### config.mk
export PLATFORM = asap7
export DESIGN_NAME = mips_expect_table
export DESIGN_NICKNAME = d
export VERILOG_FILES = /design/src/rtl/mips_expect_table.sv
export SDC_FILE = /design/constraint.sdc
export NUM_CORES = 1
export LEC_CHECK = 0
export BUFFER_PORTS_ARGS = -buffer_cell BUFx4_ASAP7_75t_R
export CAP_MARGIN = 20
export CORE_AREA = 0.5 0.5 40.5 44.6
export CORNER = BC
export CTS_CLUSTER_DIAMETER = 25
export DETAILED_ROUTE_END_ITERATION = 10
export DIE_AREA = 0 0 41 45.1
export HOLD_SLACK_MARGIN = 2.0
export PLACE_DENSITY = 0.58
export SKIP_LAST_GASP = 1
export SLEW_MARGIN = 20
export SYNTH_ARGS = -nofsm -noshare
export SYNTH_HDL_FRONTEND = slang
export SYNTH_SLANG_ARGS = --single-unit
### constraint.sdc
# times in ps, capacitances in fF
create_clock -name clk -period 228 [get_ports clk]
set_input_delay 11.4 -clock clk [delete_from_list [all_inputs] [get_ports clk]]
set_output_delay 11.4 -clock clk [all_outputs]
set_load 2 [all_outputs]
### src/rtl/mips_expect_table.sv
// ----------------------------------------------------------------------------
// mips_expect_table
// Expected-result table: NUM_REGS entries of {check bit, expected value}.
// One synchronous write port, one asynchronous read port. Only the check bits
// are reset; expected values keep whatever was last written.
// Ports:
//   clk, reset                 clock, synchronous active-low reset
//   i_we/i_waddr/i_wdata/i_wcheck  write port
//   i_raddr                    read index
//   o_rdata/o_rcheck           entry at i_raddr (0 when out of range)
// ----------------------------------------------------------------------------
module mips_expect_table #(
   parameter int unsigned DATA_WIDTH = 32,
   parameter int unsigned NUM_REGS   = 32,
   parameter int unsigned ADDR_WIDTH = 5
) (
   input  logic                  clk,
   input  logic                  reset,
   input  logic                  i_we,
   input  logic [ADDR_WIDTH-1:0] i_waddr,
   input  logic [DATA_WIDTH-1:0] i_wdata,
   input  logic                  i_wcheck,
   input  logic [ADDR_WIDTH-1:0] i_raddr,
   output logic [DATA_WIDTH-1:0] o_rdata,
   output logic                  o_rcheck
);

   logic [DATA_WIDTH-1:0] r_data [NUM_REGS];
   logic [NUM_REGS-1:0]   r_check;
   logic                  w_wr_ok;
   logic                  w_rd_ok;

   // Indices beyond NUM_REGS are dropped on write and read back as unchecked.
   assign w_wr_ok = (32'(i_waddr) < NUM_REGS);
   assign w_rd_ok = (32'(i_raddr) < NUM_REGS);

   always_ff @(posedge clk) begin
      if (!reset) begin
         r_check <= '0;
      end else if (i_we && w_wr_ok) begin
         r_check[i_waddr] <= i_wcheck;
      end
   end

   always_ff @(posedge clk) begin
      if (i_we && w_wr_ok) begin
         r_data[i_waddr] <= i_wdata;
      end
   end

   assign o_rdata  = w_rd_ok ? r_data[i_raddr] : '0;
   assign o_rcheck = w_rd_ok ? r_check[i_raddr] : 1'b0;

endmodule

### asap7_excerpts/config.mk
# From asap7/config.mk (excerpt)
# A value set with ?= is a default, which the design's own settings replace.
export DONT_USE_CELLS          = *x1p*_ASAP7* *xp*_ASAP7*
export DONT_USE_CELLS          += SDF* ICG*
export IO_PLACER_H             ?= M4
export IO_PLACER_V             ?= M5
export MIN_ROUTING_LAYER       ?= M2
export MIN_CLK_ROUTING_LAYER   ?= M4
export MAX_ROUTING_LAYER       ?= M7
### asap7_excerpts/tech.lef
# From asap7/lef/asap7_tech_1x_201209.lef (excerpt)
LAYER M1
  TYPE ROUTING ;
  DIRECTION VERTICAL ;
  PITCH 0.036 ;
  WIDTH 0.018 ;
END M1
LAYER M2
  TYPE ROUTING ;
  DIRECTION HORIZONTAL ;
  WIDTH 0.018 ;
  PITCH 0.045 0.036 ;
END M2
LAYER M3
  TYPE ROUTING ;
  DIRECTION VERTICAL ;
  PITCH 0.036 ;
  WIDTH 0.018 ;
END M3
LAYER M4
  TYPE ROUTING ;
  DIRECTION HORIZONTAL ;
  PITCH 0.048 ;
  WIDTH 0.024 ;
END M4
LAYER M5
  TYPE ROUTING ;
  DIRECTION VERTICAL ;
  PITCH 0.048 ;
  WIDTH 0.024 ;
END M5
LAYER M6
  TYPE ROUTING ;
  DIRECTION HORIZONTAL ;
  PITCH 0.064 ;
  WIDTH 0.032 ;
END M6
LAYER M7
  TYPE ROUTING ;
  DIRECTION VERTICAL ;
  PITCH 0.064 ;
  WIDTH 0.032 ;
  TYPE ROUTING ;
  DIRECTION VERTICAL ;
END M7
# From asap7/lef/asap7sc7p5t_28_R_1x_220121a.lef (excerpt)
SITE asap7sc7p5t
  CLASS CORE ;
  SIZE 0.054 BY 0.270 ;
END asap7sc7p5t
### asap7_excerpts/setRC.tcl
# From asap7/setRC.tcl (excerpt)
# Resistance in kohm and capacitance in fF, per um of wire. Final timing uses extracted values instead.
set_layer_rc -layer M2 -resistance 4.62311E-02 -capacitance 1.84542E-01
set_layer_rc -layer M3 -resistance 3.63251E-02 -capacitance 1.53955E-01
set_layer_rc -layer M4 -resistance 2.03083E-02 -capacitance 1.89434E-01
set_layer_rc -layer M5 -resistance 1.93005E-02 -capacitance 1.71593E-01
set_layer_rc -layer M6 -resistance 1.18619E-02 -capacitance 1.76146E-01
set_layer_rc -layer M7 -resistance 1.25311E-02 -capacitance 1.47030E-01
set_wire_rc -signal -resistance 3.23151E-02 -capacitance 1.73323E-01
set_wire_rc -clock -resistance 5.13971E-02 -capacitance 1.44549E-01
### asap7_excerpts/cells.lib
/* Parts of the Liberty data used for synthesis and timing (excerpt, values as in the source). It
   holds, for a selection of cell families, the type with the most instances after synthesis (run
   1). Some cells of the worst setup path after layout (run 1) are included. Some of that path's
   arcs have their delay table, in full. Of an arc's conditions, only those that set its delay on
   the path are kept. All files have the units and conditions of the first. Other cells, attributes
   and tables are omitted. */
/* asap7/lib/NLDM/asap7sc7p5t_AO_RVT_FF_nldm_211120.lib.gz */
library (asap7sc7p5t_AO_RVT_FF_nldm_211120) {
  delay_model : table_lookup;
  capacitive_load_unit (1,ff);
  leakage_power_unit : "1pW";
  time_unit : "1ps";
  voltage_unit : "1V";
  input_threshold_pct_fall : 50;
  input_threshold_pct_rise : 50;
  nom_temperature : 0;
  nom_voltage : 0.77;
  output_threshold_pct_fall : 50;
  output_threshold_pct_rise : 50;
  slew_lower_threshold_pct_fall : 10;
  slew_lower_threshold_pct_rise : 10;
  slew_upper_threshold_pct_fall : 90;
  slew_upper_threshold_pct_rise : 90;
  operating_conditions (PVT_0P77V_0C) {
    process : 1;
    temperature : 0;
    voltage : 0.77;
  }
  cell (AO21x1_ASAP7_75t_R) {
    area : 0.08748;
    leakage_power () {
      value : 82.0151;
    }
    pin (Y) {
      direction : output;
      function : "(A1 * A2) + (B)";
    }
    pin (A1) {
      direction : input;
      capacitance : 0.620008;
    }
    pin (A2) {
      direction : input;
      capacitance : 0.634173;
    }
    pin (B) {
      direction : input;
      capacitance : 0.634463;
    }
  }
}
/* asap7/lib/NLDM/asap7sc7p5t_OA_RVT_FF_nldm_211120.lib.gz */
library (asap7sc7p5t_OA_RVT_FF_nldm_211120) {
  lu_table_template (delay_template_7x7_x1) {
    variable_1 : input_net_transition;
    variable_2 : total_output_net_capacitance;
  }
  cell (OA211x2_ASAP7_75t_R) {
    area : 0.11664;
    pin (Y) {
      direction : output;
      function : "(A1 * B * C) + (A2 * B * C)";
      timing () {
        related_pin : "C";
        timing_sense : positive_unate;
        timing_type : combinational;
        when : "(A1 * A2 * B)";
        cell_fall (delay_template_7x7_x1) {
          index_1 ("5, 10, 20, 40, 80, 160, 320");
          index_2 ("1.44, 2.88, 5.76, 11.52, 23.04, 46.08, 92.16");
          values ( \
            "27.1437, 30.0481, 34.6625, 42.3958, 56.3538, 83.3534, 137.074", \
            "28.6706, 31.5883, 36.2155, 43.9349, 57.895, 84.929, 138.605", \
            "31.9513, 34.8739, 39.486, 47.2416, 61.2327, 88.2592, 141.959", \
            "39.046, 41.9706, 46.5695, 54.2892, 68.2576, 95.2904, 148.977", \
            "51.105, 54.2167, 59.0118, 66.8086, 80.8461, 107.709, 161.442", \
            "68.6112, 72.0345, 77.2663, 85.5249, 99.8177, 126.838, 180.398", \
            "94.7547, 98.6063, 104.514, 113.382, 128.08, 155.176, 208.584" \
          );
        }
      }
    }
    pin (A1) {
      direction : input;
      capacitance : 0.541166;
    }
    pin (A2) {
      direction : input;
      capacitance : 0.570419;
    }
    pin (B) {
      direction : input;
      capacitance : 0.437017;
    }
    pin (C) {
      direction : input;
      capacitance : 0.447261;
    }
  }
}
/* asap7/lib/NLDM/asap7sc7p5t_SIMPLE_RVT_FF_nldm_211120.lib.gz */
library (asap7sc7p5t_SIMPLE_RVT_FF_nldm_250407) {
  lu_table_template (delay_template_7x7) {
    variable_1 : input_net_transition;
    variable_2 : total_output_net_capacitance;
  }
  cell (NAND2x1_ASAP7_75t_R) {
    area : 0.08748;
    cell_leakage_power : 73.0228;
    leakage_power () {
      value : 73.0228;
    }
    pin (Y) {
      direction : output;
      function : "(!A) + (!B)";
    }
    pin (A) {
      direction : input;
      capacitance : 1.07898;
    }
    pin (B) {
      direction : input;
      capacitance : 1.08055;
    }
  }
  cell (NOR2x1_ASAP7_75t_R) {
    area : 0.08748;
    cell_leakage_power : 45.8729;
    leakage_power () {
      value : 45.8729;
    }
    pin (Y) {
      direction : output;
      function : "(!A * !B)";
    }
    pin (A) {
      direction : input;
      capacitance : 1.08944;
    }
    pin (B) {
      direction : input;
      capacitance : 1.10419;
    }
  }
  cell (OR4x1_ASAP7_75t_R) {
    area : 0.10206;
    pin (Y) {
      direction : output;
      function : "(A) + (B) + (C) + (D)";
      timing () {
        related_pin : "C";
        timing_sense : positive_unate;
        timing_type : combinational;
        cell_fall (delay_template_7x7) {
          index_1 ("5, 10, 20, 40, 80, 160, 320");
          index_2 ("0.72, 1.44, 2.88, 5.76, 11.52, 23.04, 46.08");
          values ( \
            "25.011, 27.8934, 32.5978, 40.5182, 54.6336, 81.568, 134.871", \
            "25.9044, 28.7735, 33.4832, 41.4054, 55.5268, 82.4623, 135.765", \
            "27.6714, 30.5369, 35.2469, 43.1719, 57.2928, 84.2386, 137.544", \
            "30.6466, 33.6204, 38.3894, 46.3987, 60.5524, 87.5018, 140.802", \
            "35.292, 38.3431, 43.2666, 51.441, 65.8672, 92.9728, 146.29", \
            "43.4682, 46.7068, 51.8352, 60.2463, 74.8031, 102.075, 155.58", \
            "58.0273, 61.5575, 67.1063, 75.9418, 90.8791, 118.162, 171.656" \
          );
        }
      }
    }
    pin (A) {
      direction : input;
      capacitance : 0.65693;
    }
    pin (B) {
      direction : input;
      capacitance : 0.613645;
    }
    pin (C) {
      direction : input;
      capacitance : 0.612334;
    }
    pin (D) {
      direction : input;
      capacitance : 0.630443;
    }
  }
}
/* asap7/lib/NLDM/asap7sc7p5t_SEQ_RVT_FF_nldm_220123.lib */
library (asap7sc7p5t_SEQ_RVT_FF_nldm_220123) {
  lu_table_template (delay_template_7x7) {
    variable_1 : input_net_transition;
    variable_2 : total_output_net_capacitance;
  }
  cell (DFFHQNx1_ASAP7_75t_R) {
    area : 0.2916;
    leakage_power () {
      value : 150.698;
    }
    pin (QN) {
      direction : output;
      function : "IQN";
      timing () {
        related_pin : "CLK";
        timing_sense : non_unate;
        timing_type : rising_edge;
        cell_rise (delay_template_7x7) {
          index_1 ("5, 10, 20, 40, 80, 160, 320");
          index_2 ("0.72, 1.44, 2.88, 5.76, 11.52, 23.04, 46.08");
          values ( \
            "33.7549, 37.0862, 42.5329, 51.6495, 67.6078, 98.0141, 158.312", \
            "35.3278, 38.6193, 44.0722, 53.2093, 69.1807, 99.5755, 159.863", \
            "37.8917, 41.225, 46.6707, 55.7888, 71.7458, 102.15, 162.447", \
            "41.5975, 44.9369, 50.3807, 59.4977, 75.4545, 105.863, 166.15", \
            "46.4214, 49.7606, 55.2055, 64.3239, 80.2705, 110.691, 170.977", \
            "52.6827, 56.0193, 61.4665, 70.5944, 86.5556, 116.977, 177.287", \
            "60.1412, 63.481, 68.9239, 78.0464, 94.0076, 124.42, 184.711" \
          );
        }
      }
    }
    pin (CLK) {
      direction : input;
      capacitance : 0.52201;
    }
    pin (D) {
      direction : input;
      capacitance : 0.62135;
    }
    ff (IQN,IQNN) {
      clocked_on : "CLK";
      next_state : "!D";
    }
  }
}
# Yosys cells after proc, flatten, opt, wreduce, memory -nomap -nowiden
# Memory sizes are Yosys's and may differ from the RTL's.
# Index checks and enable logic that the tools add are counted.
classes:
  add_sub_neg: 0
  n_mul: 0
  div: 0
  order_cmp: 3
  n_eq_ne: 0
  n_shift: 0
  muxes: 7
  bitwise: 0
  reduce_logical: 1
op_table:
  columns: ["cell", "count"]
  rows:
  - ["bitwise mux 32 bit", 1]
  - ["less-than comparator 5 x 6 -> 1 bit, second input constant", 2]
  - ["binary-select mux 1 bit (select 5 bit)", 1]
  - ["demux 1 bit (select 5 bit)", 1]
  - ["greater-or-equal comparator 5 x 1 -> 1 bit, second input constant", 1]
  - ["2-to-1 mux 1 bit", 4]
  - ["logical AND 1 bit", 1]
word_totals:
  register_bits: 32
  latch_bits: 0
  ram_bits: 1024
  rom_bits: 0
  inputBits: 46
  output_inout_bits: 33
  word_cells: 13
  n_memories: 1
mem_list:
  columns: ["name", "words", "word_bits", "rd", "rd_ports_with_merged_regs", "wr", "line_no", "text"]
  rows:
  - ["r_data", 32, 32, 1, 0, 1, "28", "logic [DATA_WIDTH-1:0] r_data [NUM_REGS];"]

# Longest topological paths before layout
# Gate-level depths: netlist (run 1).
logic_depth:
  ltp_word: 5
  ltp_mapped: 9
  ltp_nobuf: 5

# Worst setup path after synthesis (run 1)
# No wires, ideal clock.
synth_path:
  path_kind: "input-to-reg"
  startpoint: "input i_waddr[2]"
  endpoint: "memory r_data[4][14]"
  setup_time_ps: 15.1
  arrival_ps: 159.7
  required_time_ps: 212.9
  setup_slack_ps: 53.2
  cell_stages: 8
  n_path_buf: 3
  cell_sequence: "BUFx3 > INVx3 > OR3x2 > OR2x2 > BUFx3 > BUFx4f > NAND2x1 > OA21x2"
synth_rtl:
  columns: ["item", "line_no", "text"]
  rows:
  - ["start: declaration", "20", "input logic [ADDR_WIDTH-1:0] i_waddr,"]
  - ["end: declaration", "28", null]
# No word-level cell before the write port.

# Worst setup path in the final report (run 1)
layout_path:
  startpoint: "memory r_data[23][0]"
  endpoint: "output o_rdata[0]"
layout_via:
  elab_chain_cells: 1
layout_lines:
  columns: ["item", "line_no", "text"]
  rows:
  - ["memory (32 x 32 bit)", null, null]
  - ["end: declaration", "24", "output logic [DATA_WIDTH-1:0] o_rdata,"]
# No other way between the ends.

# Use of the excerpt's cells after synthesis (run 1)
synth_cells_by_type:
  columns: ["cell", "count", "area_um2"]
  rows:
  - ["DFFHQNx1", 1056, 307.930]
  - ["NAND2x1", 1053, 92.116]
  - ["AO21x1", 946, 82.756]
  - ["NOR2x1", 789, 69.022]
  - ["OA211x2", 112, 13.064]
  - ["OR4x1", 47, 4.797]
  - ["other types (21)", 1398, 127.590]
  - ["total", 5401, 697.274]

# Worst setup path after layout (run 1), arc by arc
# Loads are pin plus wire capacitance. Wire resistance can move a delay away from a plain table lookup.
layout_launch:
  path_kind: "reg-to-output"
  launch_clk_at_ps: 74.2
layout_path_arcs:
  columns: ["cell", "arc", "edge_in_out", "wire_delay_in_ps", "in_slew_ps", "fanout", "load_fF", "arc_delay_ps"]
  rows:
  - ["DFFHQNx1", "CLK -> QN", "rise -> rise", 0.0, 20.1, 2, 2.67, 45.8]
  - ["NAND2x1", "A -> Y", "rise -> fall", 0.2, 24.9, 1, 0.58, 7.5]
  - ["OA211x2", "C -> Y", "fall -> fall", 0.0, 8.1, 1, 0.69, 26.6]
  - ["AO21x1", "B -> Y", "fall -> fall", 0.0, 9.2, 1, 0.86, 16.3]
  - ["OA21x2", "A2 -> Y", "fall -> fall", 0.1, 8.1, 1, 0.70, 16.5]
  - ["OR4x1", "C -> Y", "fall -> fall", 0.1, 6.2, 1, 4.74, 36.8]
  - ["BUFx4f", "A -> Y", "fall -> fall", 2.7, 33.4, 1, 2.23, 20.1]
layout_capture:
  arrival_ps: 247.1
  required_time_ps: 216.6
  setup_slack_ps: -30.5

==> flow_metrics.tcl, run 1 <==
set metrics [dict create \
    status "complete, but fails checks" \
    violations "negative setup slack" \
    crit_family "compound AO/OA/AOI/OAI gates" \
    syn_to_final_growth_pct 8.780 \
    grt_max_degree 51 \
    fin_crit_sh_pct 113.4 \
    syn-num-nets 5447 \
    start_kind "register" \
    drive_gt1_share_pct 24.41 \
    total_power_mw 21.86 \
    tightest_slew_ps 124.7 \
    rsz0062_at_grt "true" \
    grt_pass1_wl_um 26180 \
    ant_nets 0 \
    finalSetupTns_ps -469.2 \
    critical_path_required_ps 217 \
    fp-row-count 163 \
    start_util_pct 39.65 \
    dpl.hpwl_um 11800 \
    final_nets 5565 \
    drt-pass1-iter-count 6 \
    diodes 0 \
    avgRoutedWirePerCell_um 3.081 \
    routed_via_density 8.133 \
    grt_pass1_vias 41300 \
    period_needed_ps 258.5 \
    yosysSeqAreaShare_pct 44.16 \
    yosysTopAreaCell "DFFHQNx1" \
    synth_area_um2 697.3 \
    final_cell_area_um2 758.5 \
    syn_inst 5401 \
    cts_tree "done" \
    worst_hold_slack_ps 9.856 \
    cpPeakStageDelay_ps 46 \
    core_area_um2 1759 \
    p_leak_nw 490.3 \
    synth_top_area_share_pct 44.16 \
    synthTopCellsByArea "DFFHQNx1, NAND2x1, AO21x1" \
    clk_pin_slew_ps 20 \
    drt-initial-drc-count 1242 \
    die-area_um2 1849 \
    synth.distinct_cells 27 \
    arrival_ps 247 \
    vdd_drop_max_v 0.01096 \
    worstPathMaxFanout 2 \
    die_w_um 41 \
    final_max_slew_viol_count 0 \
    synth-seq-cells 1056 \
    fmax_mhz 3869 \
    cts_buffer_depth 3 \
    p_per_area_nw_per_um2 28830 \
    place_area_um2 714.7 \
    yosysMostFrequentCell "DFFHQNx1" \
    max_cap_violations 0 \
    worst-path-buf-inv 1 \
    root_buffer "BUFx16f" \
    cts_made_buffers 54 \
    setup_viol 33 \
    wl_um 18400 \
    crit_path_top_delay_cell "DFFHQNx1" \
    async_flop_share_pct 0 \
    route.detailed.drc 0 \
    syn_area_per_cell_um2 0.1291 \
    setup_slack_ps -30.47 \
    regArea_um2 307.9 \
    slew_headroom_pct 61.03 \
    clock_latency_ps 71 \
    multiInputGateArea_um2 340.4 \
    place_congestion 0.5729 \
    cp_cell_sequence "NAND2x1 -> OA211x2 -> AO21x1 -> OA21x2 -> OR4x1 -> BUFx4f" \
    post-place-cells 5694 \
    place_ws_ps -6.245 \
    grtUsageTotal_pct 11.58 \
    port_buffers 78 \
    clock-sinks 1056 \
    yosysWarningCount 1 \
    die_h_um 45.10 \
    ioPinCount 79 \
    num-fill-cells 8521 \
    synth_common_cells "DFFHQNx1, NAND2x1, AO21x1" \
    grt_overflow 0 \
    crit_path_end_kind "output port" \
    final-hold-violation-count 0 \
    fin_cells 5971 \
    vias 48560 \
    hp-class "input pin to register" \
    ys.flop_type "DFFHQNx1" \
    fin_util_pct 43.13 \
    crit_type "register to output port" \
    cts_max_level 2 \
    finClkSkew_ps 0 \
]
[cell type report]
| cell class | instances | area share, % |
|---|---|---|
| clock inverter | 13 | 0.1807 |
| tap | 408 | 1.569 |
| timing repair buffer | 587 | 8.087 |
| clock buffer | 87 | 3.693 |
| inverter | 166 | 0.9899 |
| multi-input combinational | 3654 | 44.88 |
| sequential | 1056 | 40.60 |
[where the power goes]
group / leakage (nW) / internal (mW) / switching [mW]
Clock: 29.2 / 3.66 / 2.57
Combinational: 305 / 2.86 / 1.91
Sequential: 157 / 9.58 / 1.28
Total: 490 / 16.1 / 5.76
[cell families after synthesis]
logic type,count (synthesis),synth area share [%]
buf+inv,691,7.082
compound gates,1552,22.21
flops,1056,44.16
simple gates,2102,26.55
[metal layers]
metal | share of wire (%) | wire, um | GRT usage, % | vias to the layer above
M3 | 47 | 8718 | 23.05 | 2535
M7 | 0 | 0 | 0 | -
M6 | 0 | 0 | 0 | 0
M5 | 1.1 | 207 | 1.128 | 0
M2 | 42 | 7794 | 29.76 | 27570
M1 | - | - | - | 18300
M4 | 9.1 | 1678 | 2.466 | 150
[placed cells by master (no fill, tap or decap)]
master,n
INVx1,162
NAND2x2,1
BUFx12,10
AND4x1,6
OR2x2,5
INVx4,1
OA211x2,112
INVx3,10
AO33x2,190
BUFx24,55
INVx5,2
BUFx6f,144
AND4x2,2
NAND2x1,1052
AOI22x1,7
DFFHQNx1,1056
CKINVDCx5p33,1
AND2x4,3
INVx11,1
AO21x2,2
INVx6,1
AND3x2,9
BUFx4,44
INVx8,1
OR3x2,1
BUFx16f,5
OR3x1,18
AO32x1,1
OR5x1,3
OR4x1,47
BUFx2,120
NOR2x1,785
AO21x1,944
OA21x2,296
NOR3x1,1
AND3x1,123
BUFx4f,42
NOR2x2,5
AND2x2,41
BUFx3,254
[worst paths after layout]
path / startpoint / end / slack (ps) / cells after the start
hold reg to reg: r_data[21][23] / r_data[21][23] / 45 / 2
hold / removal: i_wdata[12] / r_data[4][12] / 10 / 5
setup reg to reg: r_data[23][1] / r_data[23][1] / 130 / 4
setup / recovery: r_data[23][0] / o_rdata[0] / -30 / 6
[state kept, by name, summed over array words and instances, names as in the netlist]
name     flops
r_check     32
r_data    1024
[worst min-delay path, cell delays in order]
cell    delay [ps]
BUFx2           10
BUFx2           12
BUFx4           20
BUFx2           22
OA21x2          19
[repair_timing]
action | in CTS | in global routing
pin swaps | 138 | 17
setup endpoints to repair | 33 | 33
hold endpoints to repair | 1053 | 0
resized for setup | 36 | 0
hold buffers | 107 | 0
setup buffers | 62 | 8
Power figures use the tool's default switching activity.
==> run 2: changes to the inputs <==
- CTS_CLUSTER_SIZE: unset -> 25
- SKIP_LAST_GASP: 1 -> unset
- clock period: 228 -> 244 ps (I/O delays scaled with it)
==> run 2 against run 1 <==
Compared with the run above:
- the flow still finishes with violations (negative setup slack)
- hold slack better by 4.0 ps
- wire length is 1.3% lower
- total power is 11% lower
- first-iteration DRC count is 2.8% higher
- flip-flop and latch count stayed put
- global-route usage is 0.12 points lower
- combinational power is 6.3% lower
- clock power is 21% lower
- register-to-register slack better by 17 ps
==> flow_metrics.tcl, run 2 (same netlist as run 1, synthesis figures left out) <==
set metrics [dict create \
    drt-initial-drc-count 1277 \
    grt_max_degree 52 \
    port_buffers 78 \
    avgRoutedWirePerCell_um 3.077 \
    arrival_ps 239 \
    slew_headroom_pct 57.15 \
    period_needed_ps 251.2 \
    start_util_pct 39.65 \
    largest_reg_flops 1024 \
    grt_overflow 0 \
    crit_type "register to output port" \
    total_power_mw 19.51 \
    fin_crit_sh_pct 103.0 \
    syn_to_final_growth_pct 7.157 \
    layout_common_cells "DFFHQNx1, NAND2x1, AO21x1, NOR2x1, OA21x2" \
    clk_pin_slew_ps 17 \
    status "complete, but fails checks" \
    routed_via_density 8.140 \
    violations "negative setup slack" \
    vias 48040 \
    grt_pass1_wl_um 26010 \
    final_max_slew_viol_count 0 \
    root_buffer "BUFx16f" \
    clock_latency_ps 74 \
    critical_path_required_ps 232 \
    wl_um 18160 \
    diodes 0 \
    drt-pass1-iter-count 4 \
    clock-sinks 1056 \
    tightest_slew_ps 137.1 \
    grtUsageTotal_pct 11.46 \
    r2r_cells 4 \
    finClkSkew_ps 0 \
    ioPinCount 79 \
    final_nets 5538 \
    route.detailed.drc 0 \
    final-hold-violation-count 0 \
    grt_pass1_vias 41060 \
    hp-class "input pin to register" \
    cts_max_level 2 \
    worstPathMaxFanout 2 \
    die-area_um2 1849 \
    mostFrequentLayoutCell "DFFHQNx1" \
    vdd_drop_max_v 0.009391 \
    reg_top3 "r_data: 1024 flops, r_check: 32 flops" \
    max_cap_violations 0 \
    regMostFlops "r_data" \
    ant_nets 0 \
    cts_tree "done" \
    fmax_mhz 3980 \
    setup_slack_ps -7.236 \
    p_leak_nw 479.0 \
    core_area_um2 1759 \
    die_w_um 41 \
    finalSetupTns_ps -39.68 \
    dpl.hpwl_um 11650 \
    setup_viol 11 \
    start_kind "register" \
    crit_path_end_kind "output port" \
    fp-row-count 163 \
    die_h_um 45.10 \
    place_congestion 0.5654 \
    p_per_area_nw_per_um2 26110 \
    cts_buffer_depth 3 \
    rsz0062_at_grt "true" \
    drive_gt1_share_pct 23.44 \
    cts_made_buffers 48 \
    whs_path_depth 4 \
]
[run 2: cell count changes in the layout (fill, tap and decap cells not counted), moves of 8 or more]
cell,change
INVx3,-8
BUFx4f,-9
BUFx3,+9
BUFx24,-10
BUFx6f,-22
BUFx2,-19
BUFx12,-9
[run 2: stage by stage]
step                      cell area, um^2  setup slack (ps)  hold WS, ps  cells  util (%)
after floorplan                     697.3             68.40        23.49   5401         -
after global placement              709.9             9.567        44.57   5666     40.37
after detailed placement            709.9             9.792        44.50   5666     40.37
after CTS                           745.7            -24.47        2.181   5885     42.40
after global routing                747.2            -20.10        9.505   5902     42.49
final                               747.2            -7.236        13.90   5902     42.49
[run 2: routing by layer]
metal | GRT usage [%] | vias up | wire (um) | part of all wire, %
M3 | 22.65 | 2410 | 8594 | 47
M5 | 0.9377 | 0 | 164 | 0.90
M4 | 2.553 | 138 | 1639 | 9.0
M1 | - | 18210 | - | -
M6 | 0 | 0 | 0 | 0
M7 | 0 | - | 0 | 0
M2 | 29.70 | 27290 | 7764 | 43
[run 2: path summary, 6_finish.rpt]
path	to	from	slack (ps)
worst min register to register	r_data[12][4]	r_data[12][4]	45
worst min-delay path	r_data[23][9]	i_wdata[9]	14
worst max-delay path	o_rdata[0]	r_data[15][0]	-7
worst max register to register	r_data[23][2]	r_data[23][2]	147
[run 2: power by group]
| part | switching [mW] | internal [mW] | total (mW) |
|---|---|---|---|
| Sequential | 1.19 | 8.95 | 10.1 |
| Clock | 2.23 | 2.67 | 4.90 |
| Combinational | 1.79 | 2.67 | 4.47 |
| Total | 5.22 | 14.3 | 19.5 |
[run 2: worst max-delay path: stages, from the launching register on]
cell	delay, ps
DFFHQNx1	42
NAND2x1	7
OA211x2	27
AO21x1	17
OA21x2	16
OR4x1	34
BUFx4f	19
[run 2: cell type report]
type                    instances  area (um^2)
repair buffers                566        57.23
multi-input cells            3654        340.5
flip-flops and latches       1056        307.9
clock buffers                  50        21.29
inverters                     166        7.509
well taps                     408        11.90
clock inverters                 2       0.7873
fillers                      8524         1011
[run 2: what timing repair did]
item / in CTS / in global routing
gates resized for setup: 35 / 4
cloned: 0 / 0
hold buffers: 101 / 0
pin swaps: 143 / 35
setup buffers: 66 / 18
endpoints found under the hold margin: 1056 / 0
endpoints found under the setup margin: 33 / 33
